--- config.mk ---
export PLATFORM = asap7
export DESIGN_NAME = overlay_sequencer
export DESIGN_NICKNAME = d
export VERILOG_FILES = /design/src/rtl/overlay_sequencer.sv
export SDC_FILE = /design/constraint.sdc
export NUM_CORES = 1
export LEC_CHECK = 0
export BUFFER_PORTS_ARGS = -buffer_cell BUFx2_ASAP7_75t_R
export CORE_ASPECT_RATIO = 0.5
export CORE_UTILIZATION = 55
export CORNER = BC
export CTS_BUF_LIST = BUFx8_ASAP7_75t_R BUFx16f_ASAP7_75t_R
export CTS_CLUSTER_DIAMETER = 50
export CTS_CLUSTER_SIZE = 30
export DETAILED_ROUTE_END_ITERATION = 8
export GPL_TIMING_DRIVEN = 1
export PLACE_DENSITY = 0.85
export SYNTH_ARGS = -nofsm -noshare
export SYNTH_HDL_FRONTEND = slang
export SYNTH_SLANG_ARGS = --single-unit
--- constraint.sdc ---
# times in ps, capacitances in fF
create_clock -name clk_i -period 230 [get_ports clk_i]
set_input_delay 23 -clock clk_i [delete_from_list [all_inputs] [get_ports clk_i]]
set_output_delay 23 -clock clk_i [all_outputs]
set_load 0.5 [all_outputs]
--- src/rtl/overlay_sequencer.sv ---
// -----------------------------------------------------------------------------
// overlay_sequencer
//
// Frame-synchronous scheduler for the on-screen prompt overlays (title,
// countdown digit, "GO", result banner). It generates one frame tick per frame
// from the shared VGA raster counters and only ever changes an overlay enable
// at that tick, which sits on the first vertical-blanking line. As a result no
// overlay switches on or off part way through a visible frame.
//
// Ports:
//   clk_i           system clock
//   rst_i           asynchronous, active-high reset
//   hCount_i[9:0]   current pixel column from the VGA timing generator
//   vCount_i[9:0]   current line from the VGA timing generator
//   start_i         one-clk start request pulse from game control
//   stop_i          one-clk game-over pulse from game control
//   frame_tick_o    one-clk pulse per frame (registered)
//   title_en_o      title overlay enable
//   count_en_o      countdown overlay enable
//   count_digit_o   digit shown by the countdown overlay (held while idle)
//   go_en_o         "GO" overlay enable
//   result_en_o     result overlay enable
//   play_active_o   gameplay running
//   state_o[2:0]    TITLE=0, COUNT=1, GO=2, PLAY=3, RESULT=4
//
// Build option:
//   OVERLAY_SEQ_BLINK_EN  when defined, title_en blinks with a half-period of
//                         BLINK_FRAMES frames while in TITLE. When undefined,
//                         title_en is held at 1 for the whole TITLE state.
// -----------------------------------------------------------------------------
module overlay_sequencer #(
  parameter int unsigned V_TICK        = 480,
  parameter int unsigned BLINK_FRAMES  = 30,
  parameter int unsigned STEP_FRAMES   = 60,
  parameter int unsigned COUNT_START   = 3,
  parameter int unsigned GO_FRAMES     = 30,
  parameter int unsigned RESULT_FRAMES = 120
) (
  input  logic       clk_i,
  input  logic       rst_i,
  input  logic [9:0] hCount_i,
  input  logic [9:0] vCount_i,
  input  logic       start_i,
  input  logic       stop_i,
  output logic       frame_tick_o,
  output logic       title_en_o,
  output logic       count_en_o,
  output logic [1:0] count_digit_o,
  output logic       go_en_o,
  output logic       result_en_o,
  output logic       play_active_o,
  output logic [2:0] state_o
);

  typedef enum logic [2:0] {
    ST_TITLE  = 3'd0,
    ST_COUNT  = 3'd1,
    ST_GO     = 3'd2,
    ST_PLAY   = 3'd3,
    ST_RESULT = 3'd4
  } state_t;

  localparam logic [9:0] V_TICK_L    = 10'(V_TICK);
  localparam logic [7:0] STEP_LAST   = 8'(STEP_FRAMES - 1);
  localparam logic [7:0] GO_LAST     = 8'(GO_FRAMES - 1);
  localparam logic [7:0] RESULT_MIN  = 8'(RESULT_FRAMES);
  localparam logic [1:0] DIGIT_START = 2'(COUNT_START);
`ifdef OVERLAY_SEQ_BLINK_EN
  localparam logic [7:0] BLINK_LAST  = 8'(BLINK_FRAMES - 1);
`endif

  state_t     state_q;
  logic [7:0] fcnt_q;
  logic       title_en_q;
  logic       count_en_q;
  logic [1:0] count_digit_q;
  logic       go_en_q;
  logic       result_en_q;
  logic       play_active_q;
  logic       startPend_q;
  logic       stopPend_q;
  logic       tickLine_q;
  logic       frameTick_q;

  logic       tickLine;
  logic       frameTick_d;
  logic       startPend_d;
  logic       stopPend_d;
  logic [7:0] fcnt_d;

  // The tick line is the first pixel of the first blanking line. The raster
  // may hold hCount for several clocks per pixel, so the tick itself is taken
  // from the rising edge of this condition rather than the level.
  assign tickLine    = (hCount_i == 10'd0) && (vCount_i == V_TICK_L);
  assign frameTick_d = tickLine & ~tickLine_q;

  // Request qualification and the saturating frame counter increment.
  // A start is only meaningful in TITLE, or in RESULT once the banner has
  // been held long enough; a stop only in PLAY. Anything else is dropped
  // here so it can never be remembered into a later state. The pending
  // value already ORs in the live pulse, so a pulse that lands in the tick
  // cycle itself is honoured at that tick.
  always_comb begin
    startPend_d = startPend_q;
    stopPend_d  = stopPend_q;
    if ((state_q == ST_TITLE) ||
        ((state_q == ST_RESULT) && (fcnt_q >= RESULT_MIN))) begin
      startPend_d = startPend_q | start_i;
    end
    if (state_q == ST_PLAY) begin
      stopPend_d = stopPend_q | stop_i;
    end
    fcnt_d = (fcnt_q == 8'hFF) ? fcnt_q : (fcnt_q + 8'd1);
  end

  // Frame tick edge detector: remembers the previous tick-line level and
  // emits a single registered pulse when it first goes high.
  always_ff @(posedge clk_i or posedge rst_i) begin
    if (rst_i) begin
      tickLine_q  <= 1'b0;
      frameTick_q <= 1'b0;
    end else begin
      tickLine_q  <= tickLine;
      frameTick_q <= frameTick_d;
    end
  end

  // Overlay state machine. Requests are accumulated every clock, but state,
  // counter and enables only move in the frame-tick cycle, so every change
  // appears on the outputs in the clock right after the tick. Every state
  // change clears the frame counter and both pending requests.
  always_ff @(posedge clk_i or posedge rst_i) begin
    if (rst_i) begin
      state_q       <= ST_TITLE;
      fcnt_q        <= 8'd0;
      title_en_q    <= 1'b1;
      count_en_q    <= 1'b0;
      count_digit_q <= 2'd0;
      go_en_q       <= 1'b0;
      result_en_q   <= 1'b0;
      play_active_q <= 1'b0;
      startPend_q   <= 1'b0;
      stopPend_q    <= 1'b0;
    end else begin
      startPend_q <= startPend_d;
      stopPend_q  <= stopPend_d;
      if (frameTick_q) begin
        fcnt_q <= fcnt_d;
        case (state_q)
          ST_TITLE: begin
            if (startPend_d) begin
              state_q       <= ST_COUNT;
              fcnt_q        <= 8'd0;
              startPend_q   <= 1'b0;
              stopPend_q    <= 1'b0;
              title_en_q    <= 1'b0;
              count_en_q    <= 1'b1;
              count_digit_q <= DIGIT_START;
            end
`ifdef OVERLAY_SEQ_BLINK_EN
            else if (fcnt_q == BLINK_LAST) begin
              title_en_q <= ~title_en_q;
              fcnt_q     <= 8'd0;
            end
`else
            else begin
              title_en_q <= 1'b1;
            end
`endif
          end

          // Each digit is shown for STEP_FRAMES ticks; digit 1 hands over
          // to GO instead of decrementing to 0.
          ST_COUNT: begin
            if (fcnt_q == STEP_LAST) begin
              fcnt_q <= 8'd0;
              if (count_digit_q == 2'd1) begin
                state_q     <= ST_GO;
                startPend_q <= 1'b0;
                stopPend_q  <= 1'b0;
                count_en_q  <= 1'b0;
                go_en_q     <= 1'b1;
              end else begin
                count_digit_q <= count_digit_q - 2'd1;
              end
            end
          end

          ST_GO: begin
            if (fcnt_q == GO_LAST) begin
              state_q       <= ST_PLAY;
              fcnt_q        <= 8'd0;
              startPend_q   <= 1'b0;
              stopPend_q    <= 1'b0;
              go_en_q       <= 1'b0;
              play_active_q <= 1'b1;
            end
          end

          ST_PLAY: begin
            if (stopPend_d) begin
              state_q       <= ST_RESULT;
              fcnt_q        <= 8'd0;
              startPend_q   <= 1'b0;
              stopPend_q    <= 1'b0;
              play_active_q <= 1'b0;
              result_en_q   <= 1'b1;
            end
          end

          // The banner has no timeout; only an accepted start leaves it.
          ST_RESULT: begin
            if (startPend_d) begin
              state_q       <= ST_COUNT;
              fcnt_q        <= 8'd0;
              startPend_q   <= 1'b0;
              stopPend_q    <= 1'b0;
              result_en_q   <= 1'b0;
              count_en_q    <= 1'b1;
              count_digit_q <= DIGIT_START;
            end
          end

          // Unused encodings fall back to the reset picture.
          default: begin
            state_q       <= ST_TITLE;
            fcnt_q        <= 8'd0;
            startPend_q   <= 1'b0;
            stopPend_q    <= 1'b0;
            title_en_q    <= 1'b1;
            count_en_q    <= 1'b0;
            count_digit_q <= 2'd0;
            go_en_q       <= 1'b0;
            result_en_q   <= 1'b0;
            play_active_q <= 1'b0;
          end
        endcase
      end
    end
  end

  assign frame_tick_o  = frameTick_q;
  assign title_en_o    = title_en_q;
  assign count_en_o    = count_en_q;
  assign count_digit_o = count_digit_q;
  assign go_en_o       = go_en_q;
  assign result_en_o   = result_en_q;
  assign play_active_o = play_active_q;
  assign state_o       = state_q;

endmodule

== Word level (Yosys, flattened, before mapping) ==
Index checks and enable logic that the tools add are counted.

* Register bits: 22
* Output and inout bits: 11
* Input bits: 24
* Logic and storage cells: 104

* Muxes and demuxes: 46
* Bitwise logic cells: 9
* Add/sub/neg operators: 2
* Reduce and logical (&&, ||, !) cells: 18
* Eq/ne operators: 16
* Magnitude comparators: 1

{| class="wikitable"
|+ Operators with widths
! cell !! count
|-
| 8-bit 2-to-1 mux || 5
|-
| 8-bit one-hot mux with 4 select lines || 1
|-
| 1-bit 2-to-1 mux || 23
|-
| 1-bit one-hot mux with 3 select lines || 6
|-
| 3-bit 2-to-1 mux || 5
|-
| 5-bit AND reduction || 3
|-
| 2-bit inequality test, second input constant || 6
|-
| 3-bit one-hot mux with 4 select lines || 1
|-
| 10-bit by 9-bit == test with 1-bit output, second input constant || 1
|-
| 10-bit zero test || 1
|-
| 3-bit OR reduction || 3
|-
| 8-bit by 1-bit adder with 8-bit output, second input constant || 1
|-
| 8-bit by 5-bit == test with 1-bit output, second input constant || 1
|-
| 8-bit by 6-bit == test with 1-bit output, second input constant || 1
|-
| 8-bit == test, second input constant || 1
|-
| 8-bit by 7-bit greater-or-equal comparator with 1-bit output, second input constant || 1
|-
| 4-bit AND reduction || 2
|-
| 3-bit by 2-bit == test with 1-bit output, second input constant || 2
|-
| 2-bit 2-to-1 mux || 3
|-
| 1-bit inverter || 6
|-
| 2-bit one-hot mux with 3 select lines || 1
|-
| 6-bit AND reduction || 1
|-
| 2-bit OR reduction || 2
|-
| 4-bit OR reduction || 1
|-
| 12 further kinds || 14
|}

== Logic depth before layout (Yosys ltp) ==
Gate-level depths: netlist of run 1.

* Depth in word-level cells: 8
* Depth in mapped cells: 6
* Gate-level depth less buffers: 5

== Worst setup path after synthesis of run 1 ==
OpenSTA, ideal clock, no wires.

* Kind: flip-flop to flip-flop
* From: reg fcnt_q[5]
* To: reg fcnt_q[5]
* Data required time: 224.1 ps
* Setup slack: 40.2 ps
* Data arrival time: 183.9 ps
* Path buffers: 0
* Stages on the path, launching flop included: 6
* Period minus slack after synthesis: 189.8 ps
* Setup time: 5.9 ps
* Cells stage by stage: DFFASRHQNx1 -> OR4x1 -> AO31x2 -> AO21x1 -> OR3x2 -> OA211x2

* Word-level cells in the longest chain between the ends: 6
* Elaborated cells between the ends (all ways): 14
* Classes of those cells: 1 x add/sub; 1 x order compare; 3 x eq/ne; 7 x mux; 2 x reduce/logical

{| class="wikitable"
|+ RTL lines
! what !! RTL line !! source
|-
| start: declaration || 73 || <nowiki>logic [7:0] fcnt_q;</nowiki>
|-
| start signal: assignment || 148 || <nowiki>fcnt_q <= fcnt_d;</nowiki>
|-
| 8-bit by 7-bit greater-or-equal comparator with 1-bit output || 107 || <nowiki>((state_q == ST_RESULT) && (fcnt_q >= RESULT_MIN))) begin</nowiki>
|-
| 1-bit logical AND || 107 ||
|-
| 1-bit logical OR || 106 || <nowiki>if ((state_q == ST_TITLE) ||</nowiki>
|-
| 1-bit 2-to-1 mux || 106 ||
|-
| 8-bit 2-to-1 mux || 151, 213 ||
|-
| 8-bit one-hot mux with 4 select lines * || 149 || <nowiki>case (state_q)</nowiki>
|}

Every way passes the cells marked *; elsewhere a longest branch is shown, timed or not.
A chain may end at the register's enable or synchronous reset.

== Final worst setup path of run 1 ==
* From: reg fcnt_q[5]
* To: reg fcnt_q[3]

The elaborated chain is that of the path after synthesis.

==> results of run 1 <==
worst min-delay path: stages:
cell    delay, ps
BUFx2          10
OR5x1          13
NOR2x1          7
metrics by stage:
step | cell area [um^2] | hold slack (ps)
after global placement | 24.6 | 40.8
after global routing | 25.3 | 6.81
after detailed placement | 24.6 | 41.5
after floorplan | 21.5 | 31.5
after CTS | 25.3 | 6.32
final | 25.3 | 5.16
worst paths after layout:
path                             start           end  slack (ps)  depth (start not counted)
min in group asynchronous        rst_i   startPend_q          20                          2
max                          fcnt_q[5]     fcnt_q[3]          28                          5
max in group asynchronous        rst_i    title_en_o         160                          2
min reg2reg                 tickLine_q  frame_tick_o          41                          1
max reg2reg                  fcnt_q[5]     fcnt_q[3]          28                          5
min                        vCount_i[9]    tickLine_q           5                          3
sequential cells by signal (all words and copies together), names as in the netlist:
signal and flops:
count_digit_o 2, count_en_o 1, tickLine_q 1, state_o 3, frame_tick_o 1, title_en_o 1, startPend_q 1, fcnt_q 8
stopPend_q 1, play_active_o 1, go_en_o 1, result_en_o 1
final cells by class:
type | count | share of cell area
Inverter | 28 | 0.0502
Timing Repair Buffer | 36 | 0.105
Clock buffer | 4 | 0.0277
Tie cell | 22 | 0.0381
Sequential cell | 22 | 0.330
Tap cell | 30 | 0.0346
Multi-Input combinational cell | 99 | 0.415
cells in the final DEF (no fill, tap or decap), types with 3 or more instances in the layout:
cell	instances
BUFx2	34
INVx1	25
DFFASRHQNx1	22
TIEHIx1	22
OA21x2	10
NAND2x1	9
OR3x1	9
AO21x1	8
AND3x1	7
OR4x1	7
OR2x2	7
OAI21x1	7
AND2x2	6
OR5x1	6
BUFx8	4
INVx2	3
NOR2x1	3
OA211x2	3
cell families (layout without fill, tap and decap cells):
kind of cell,count (synthesis),after routing,synth area share
other,1,22,0.00213
and+or+nand+nor,60,60,0.282
xor gates and xnor gates,1,1,0.00780
DFF,22,22,0.406
AOI/OAI and AO/OA,38,38,0.221
buffers and inverters,33,68,0.0823
metal layers:
| metal | share of wire | global-route usage |
|---|---|---|
| M7 | 0 | 0 |
| M6 | 0 | 0 |
| M5 | 0.020 | 0.0145 |
| M4 | 0.16 | 0.0378 |
| M3 | 0.46 | 0.149 |
| M2 | 0.36 | 0.175 |
power by group:
group          internal [uW]  total, uW  switching (uW)
registers               81.6       81.6         0.00452
logic                   7.69       17.3            9.63
clock network           78.7        124            45.6
total                    168        223            55.3
==> impl_metrics.csv, run 1 <==
group,metric,value,unit
grt,grtUsageTotal,0.0769,
logic_synthesis,synth_top_cell_area_share,0.406,
critical_path,crit_arrival,233,ps
placed_design,gp_congestion,0.535,
clock_tree,cts_root_buf,"BUFx8",
critical_path,critPathKind,"reg2reg",
logic_synthesis,post-synth-top-count-cell,"INVx1",
logic_synthesis,synth.distinct_cells,32,
floorplanning,io_pins,35,
grt,grt_pass1_wl,687,um
clock_tree,clk_latency,35,ps
cells_and_area,final_util,0.727,
clock_tree,cts.repair.resized,0,
timing,rsz0062_at_grt,"false",
clock_tree,cts_made_buffers,3,
clock_tree,clkSlewWorstSetupHoldPaths,14,ps
logic_synthesis,synthesis.area,20.6,um^2
logic_synthesis,synthFlopType,"DFFASRHQNx1",
logic_synthesis,synth-seq-cells,22,
clock_tree,post-cts-setup-buffer-count,0,
critical_path,critPathBufInv,0,
power,p_leak,0.0138,uW
power,ir_drop,0.00460,V
drt,dr.pass1.iters,2,
timing,fin_crit_sh,0.877,
placed_design,detailedPlace.worstSlack,31.6,ps
clock_tree,cts_htree_levels,1,
logic_synthesis,ys_async_sr_fraction,1.00,
timing,fin_skew,1.81,ps
drt,drt.antenna.violating_nets,0,
timing,worst_pin_slew,137,ps
timing,fin_ws,28.4,ps
critical_path,cp_top_family,"simple AND/OR/NAND/NOR gates",
worst_hold_path,hold_path.class,"in2reg",
drt,dr_wl_m4,62,um
floorplanning,fp.dieW,10.6,um
floorplanning,die_y,6.32,um
critical_path,critPathCaptureType,"flip-flop",
drt,viasPerCell,6.98,
logic_synthesis,yosysSeqAreaShare,0.406,
cells_and_area,seqCellArea,8.34,um^2
logic_synthesis,syn_inst,155,
timing,final_hold_viol_count,0,
logic_synthesis,yosys.area.top_type,"DFFASRHQNx1",
logic_synthesis,synth.top_cells.by_count,"INVx1 (25), DFFASRHQNx1 (22), OA21x2 (10)",
outcome,outcome,"finished, final reports clean",
logic_synthesis,syn_area_per_cell,0.133,um^2
drt,drtIter0Drc,45,
critical_path,worstSetupStartpointType,"flip-flop",
power,p_total,223,uW
timing,finalSetupViolations,0,
cells_and_area,final_cells,241,
clock_tree,hold_buffers,0,
cells_and_area,fill_cells,188,
critical_path,cpPeakStageDelay,56,ps
drt,drc,0,
drt,routedWlPerCell,1.65,um
logic_synthesis,ys_warn_count,1,
drt,drt-m2-wl,141,um
placed_design,dp.cells,237,
timing,slew_violations,0,
clock_tree,cts_tree,"done",
floorplanning,core-area,34.8,um^2
timing,slew_headroom,0.573,
placed_design,io_buffers,34,
drt,wl_m3,184,um
cells_and_area,nets,236,
critical_path,path_cells,"OR4x1, AO31x2, AO21x1, OR3x2, OA211x2",
cells_and_area,syn2layout_area_growth,23.0,%
clock_tree,cts.path.max_buffers,2,
floorplanning,std_cell_rows,15,
floorplanning,dieArea,67.3,um^2
grt,gr-total-overflow,0,
grt,grt_max_degree,23,
job,cap_violations,0,
timing,setup-tns-final,0,ps
critical_path,critical_path.max_fanout,8,
critical_path,cp.required,261,ps
placed_design,dp.final_hpwl,317,um
power,p_per_area,8830,nW/um^2
cells_and_area,multi_input_area,10.5,um^2
cells_and_area,drive_gt1_frac,0.365,
timing,max_freq,4.96,GHz
timing,min_period,202,ps
logic_synthesis,synth_area_leaders,"DFFASRHQNx1 (41%), INVx1 (5.3%), OA21x2 (5.0%)",
cells_and_area,antenna_cells,0,
clock_tree,cts_num_sinks,22,
critical_path,crit_path_top_delay_cell,"DFFASRHQNx1",
drt,num_vias,1682,
grt,grt_pass1_vias,1552,
drt,wirelength,397,um
floorplanning,start_util,0.591,
Power figures use the tool's default switching activity.
==> run 2: changes to the inputs <==
--- a/config.mk
+++ b/config.mk
@@ -15,6 +15,7 @@
 export DETAILED_ROUTE_END_ITERATION = 8
 export GPL_TIMING_DRIVEN = 1
 export PLACE_DENSITY = 0.85
+export RECOVER_POWER = 100
 export SYNTH_ARGS = -nofsm -noshare
 export SYNTH_HDL_FRONTEND = slang
 export SYNTH_SLANG_ARGS = --single-unit
==> run 2 against run 1 <==
Against the previous run:
- sequential power about the same
- combinational power about the same
- fmax shrank 2.9%
- critical path type unchanged
- flip-flop and latch count did not move
- clock power barely moved
- hold slack about the same
==> impl_metrics.csv, run 2 (same netlist as run 1, synthesis figures left out) <==
group,metric,value,unit
power,p_per_area,8860,nW/um^2
timing,max_freq,4.82,GHz
clock_tree,post-cts-setup-buffer-count,0,
floorplanning,fp.dieW,10.6,um
cells_and_area,nets,236,
clock_tree,cts_num_sinks,22,
critical_path,critPathCaptureType,"flip-flop",
drt,wirelength,397,um
critical_path,crit_path_top_delay_cell,"DFFASRHQNx1",
clock_tree,cts_root_buf,"BUFx8",
placed_design,dp.final_hpwl,317,um
placed_design,gp_congestion,0.535,
floorplanning,io_pins,35,
outcome,outcome,"finished, final reports clean",
floorplanning,start_util,0.591,
placed_design,io_buffers,34,
floorplanning,std_cell_rows,15,
critical_path,path_cells,"INVx1, AND3x1, AND2x4, OR3x1, OA211x2",
timing,slew_violations,0,
drt,dr.pass1.iters,2,
drt,routedWlPerCell,1.65,um
timing,slew_headroom,0.573,
grt,grt_pass1_vias,1552,
floorplanning,dieArea,67.3,um^2
placed_design,detailed_place.area,24.6,um^2
timing,whs,5.16,ps
drt,drt.antenna.violating_nets,0,
critical_path,cp.required,251,ps
cells_and_area,top_register,"fcnt_q",
timing,final_hold_viol_count,0,
floorplanning,core-area,34.8,um^2
clock_tree,clkSlewWorstSetupHoldPaths,14,ps
critical_path,critical_path.max_fanout,8,
cells_and_area,drive_gt1_frac,0.341,
cells_and_area,final_cell_mix,"BUFx2 (35), INVx1 (28), DFFASRHQNx1 (22), TIEHIx1 (22)",
clock_tree,cts_made_buffers,3,
timing,fin_crit_sh,0.903,
clock_tree,cts.repair.resized,0,
cells_and_area,final_common_cell,"BUFx2",
critical_path,critPathKind,"reg2reg",
clock_tree,cts.path.max_buffers,2,
floorplanning,die_y,6.32,um
clock_tree,hold_buffers,0,
drt,viasPerCell,6.97,
drt,drtIter0Drc,45,
timing,finalSetupViolations,0,
clock_tree,cts_htree_levels,1,
placed_design,dp.cells,237,
grt,gr-total-overflow,0,
cells_and_area,syn2layout_area_growth,22.6,%
job,cap_violations,0,
drt,num_vias,1679,
critical_path,worstSetupStartpointType,"flip-flop",
cells_and_area,final_cells,241,
drt,drc,0,
clock_tree,clk_latency,35,ps
grt,grt_pass1_wl,687,um
clock_tree,cts_tree,"done",
grt,grtUsageTotal,0.0769,
critical_path,cpPeakStageDelay,57,ps
timing,worst_pin_slew,137,ps
power,p_leak,0.0136,uW
worst_hold_path,hold_path.class,"in2reg",
power,ir_drop,0.00467,V
cells_and_area,largest_reg_flops,8,
timing,rsz0062_at_grt,"false",
grt,grt_max_degree,23,
cells_and_area,final_area,25.2,um^2
critical_path,crit_arrival,229,ps
cells_and_area,final_util,0.725,
timing,setup-tns-final,0,ps
timing,min_period,208,ps
cells_and_area,antenna_cells,0,
timing,fin_skew,1.81,ps
-- run 2: cell types whose count changed in the layout (fill, tap and decap cells not counted) --
cell    previous run  this run
INVx1             25        28
INVx2              3         0
AO22x1             0         1
BUFx3              2         1
OR3x2              1         0
BUFx2             34        35
AO22x2             2         1
OR3x1              9        10
-- run 2: layer usage --
metal  track usage  wire length [um]  vias up
M1               -                 -      628
M2           0.175               141      894
M3           0.149               184      149
M4          0.0378                62        8
M5          0.0145                 8        0
M6               0                 0        0
M7               0                 0        -
-- run 2: worst max-delay path, delay by kind of cell (launching register included) --
family | cells | cell delay (ps)
buffers and inverters | 1 | 21
AND/OR/NAND/NOR | 3 | 88
flip-flops | 1 | 57
AO/OA/AOI/OAI | 1 | 26
-- run 2: layout make-up --
class / count / area, um^2
multi-input cells: 99 / 10.5
fillers: 190 / 9.58
flip-flops and latches: 22 / 8.34
repair buffers: 36 / 2.64
inverters: 28 / 1.22
tie cells: 22 / 0.962
well taps: 30 / 0.875
clock buffers: 4 / 0.700
-- run 2: final timing paths --
check	start	end	slack [ps]	depth (start not counted)
min	vCount_i[9]	tickLine_q	5	3
max in group asynchronous	rst_i	title_en_o	160	2
min in group asynchronous	rst_i	startPend_q	20	2
max reg2reg	state_o[0]	fcnt_q[3]	22	5
max	state_o[0]	fcnt_q[3]	22	5
min reg2reg	tickLine_q	frame_tick_o	41	1
-- run 2: stage by stage --
step	total power [uW]	worst slack, ps
2_1_floorplan	91.5	40.2
3_3_place_gp	101	34.1
3_5_place_dp	101	31.6
4_1_cts	225	29.5
5_1_grt	229	14.6
6_report	223	22.4
-- run 2: where the power goes --
group / internal (uW) / switching (uW)
clock: 78.7 / 45.6
sequential: 81.6 / 0.00422
combinational: 7.69 / 9.62
==> run 3: changes to the inputs <==
--- a/config.mk
+++ b/config.mk
@@ -5,7 +5,7 @@
 export SDC_FILE = /design/constraint.sdc
 export NUM_CORES = 1
 export LEC_CHECK = 0
-export BUFFER_PORTS_ARGS = -buffer_cell BUFx2_ASAP7_75t_R
+export BUFFER_PORTS_ARGS = -buffer_cell BUFx4_ASAP7_75t_R
 export CORE_ASPECT_RATIO = 0.5
 export CORE_UTILIZATION = 55
 export CORNER = BC
==> run 3 against run 2 <==
Against the previous run:
- die area stayed put
- critical path depth did not move
- flip-flop and latch count did not move
- power shrank 7.2%
- sequential power hardly changed
- fmax fell by 1.7%
- clock-buffer cell count shrank 1
- core utilization grew 2.6 points
- via count shrank 5.4%
- clock skew hardly changed
- non-clock buffer count grew 1
- combinational power grew 34%
==> impl_metrics.csv, run 3 (same netlist as run 1, synthesis figures left out) <==
group,metric,value,unit
grt,grtUsageTotal,0.0774,
power,ir_drop,0.00297,V
timing,worst_pin_slew,90.3,ps
floorplanning,die_y,6.32,um
clock_tree,cts_htree_levels,1,
cells_and_area,final_cell_mix,"BUFx4 (34), INVx1 (28), DFFASRHQNx1 (22), TIEHIx1 (22)",
grt,grt_pass1_wl,681,um
critical_path,critical_path.max_fanout,8,
clock_tree,hold_buffers,0,
timing,slew_headroom,0.718,
drt,drt.antenna.violating_nets,0,
critical_path,worstSetupStartpointType,"flip-flop",
placed_design,gp_congestion,0.529,
timing,max_freq,4.74,GHz
clock_tree,clk_latency,34,ps
clock_tree,cts_made_buffers,3,
job,cap_violations,0,
drt,routedWlPerCell,1.66,um
floorplanning,start_util,0.591,
clock_tree,cts.path.max_buffers,2,
cells_and_area,final_area,26.1,um^2
placed_design,io_buffers,34,
grt,grt_pass1_vias,1542,
drt,wl_m3,193,um
clock_tree,cts.repair.resized,0,
power,p_leak,0.0148,uW
drt,dr.pass1.iters,4,
drt,viasPerCell,6.59,
drt,drtIter0Drc,60,
floorplanning,dieArea,67.3,um^2
timing,slew_violations,0,
cells_and_area,syn2layout_area_growth,26.9,%
drt,dr_wl_m4,53,um
floorplanning,fp.dieW,10.6,um
timing,rsz0062_at_grt,"false",
placed_design,detailed_place.area,25.7,um^2
cells_and_area,top_register,"fcnt_q",
outcome,outcome,"finished, final reports clean",
clock_tree,cts_num_sinks,22,
floorplanning,std_cell_rows,15,
worst_hold_path,hold_path.class,"in2reg",
grt,grt_max_degree,20,
floorplanning,core-area,34.8,um^2
critical_path,crit_arrival,232,ps
critical_path,critPathCaptureType,"flip-flop",
cells_and_area,largest_reg_flops,8,
clock_tree,cts_root_buf,"BUFx8",
timing,setup-tns-final,0,ps
clock_tree,post-cts-setup-buffer-count,0,
clock_tree,cts_tree,"done",
grt,gr-total-overflow,0,
drt,wirelength,399,um
critical_path,critPathKind,"reg2reg",
critical_path,cp.required,251,ps
placed_design,dp.final_hpwl,332,um
floorplanning,io_pins,35,
cells_and_area,final_common_cell,"BUFx4",
timing,min_period,211,ps
timing,final_hold_viol_count,0,
timing,finalSetupViolations,0,
cells_and_area,antenna_cells,0,
power,p_per_area,7940,nW/um^2
drt,drc,0,
drt,num_vias,1588,
cells_and_area,nets,237,
cells_and_area,drive_gt1_frac,0.346,
timing,whs,11.2,ps
timing,fin_skew,1.82,ps
timing,fin_crit_sh,0.918,
drt,drt-m2-wl,141,um
clock_tree,clkSlewWorstSetupHoldPaths,12,ps
run 3: final timing paths:
check	start	to	slack, ps	cells past startpoint
worst max-delay path	state_o[1]	fcnt_q[5]	19	5
worst min-delay path	vCount_i[9]	tickLine_q	11	3
worst max register to register	state_o[1]	fcnt_q[5]	19	5
worst min register to register	tickLine_q	frame_tick_o	41	1
max in group asynchronous	rst_i	fcnt_q[0]	163	3
min in group asynchronous	rst_i	stopPend_q	13	2
run 3: where the power goes:
group | internal [uW] | switching (uW)
registers | 81.6 | 0.00426
logic | 13.3 | 9.78
clock network | 59.3 | 43.2
total | 154 | 52.9
run 3: per-stage QoR:
| stage | std cells | total power [uW] | setup WS [ps] | util |
|---|---|---|---|---|
| 4_1_cts | 241 | 208 | 30.0 | 0.753 |
| 2_1_floorplan | 176 | 91.5 | 40.2 | - |
| 3_5_place_dp | 238 | 107 | 31.7 | 0.738 |
| 5_1_grt | 241 | 212 | 14.2 | 0.751 |
| 3_3_place_gp | 238 | 106 | 33.7 | 0.738 |
| 6_report | 241 | 207 | 18.8 | 0.751 |
run 3: layout make-up:
| cell class | instances | area [um^2] |
|---|---|---|
| multi-input combinational | 99 | 10.5 |
| tap | 30 | 0.875 |
| clock buffer | 3 | 0.525 |
| timing repair buffer | 37 | 3.70 |
| tie | 22 | 0.962 |
| fill | 183 | 8.68 |
| inverter | 28 | 1.22 |
| sequential | 22 | 8.34 |
run 3: layer usage:
metal / up-vias / track usage / part of all wire
M6: 0 / 0 / 0
M5: 0 / 0.0227 / 0.028
M1: 629 / - / -
M7: - / 0 / 0
M3: 88 / 0.153 / 0.48
M4: 17 / 0.0378 / 0.13
M2: 854 / 0.167 / 0.35
run 3: critical path, stage by stage, from the launching register on:
cell	delay, ps
DFFASRHQNx1	59
INVx1	24
AND3x1	30
OA21x2	26
OR3x1	28
OA211x2	26
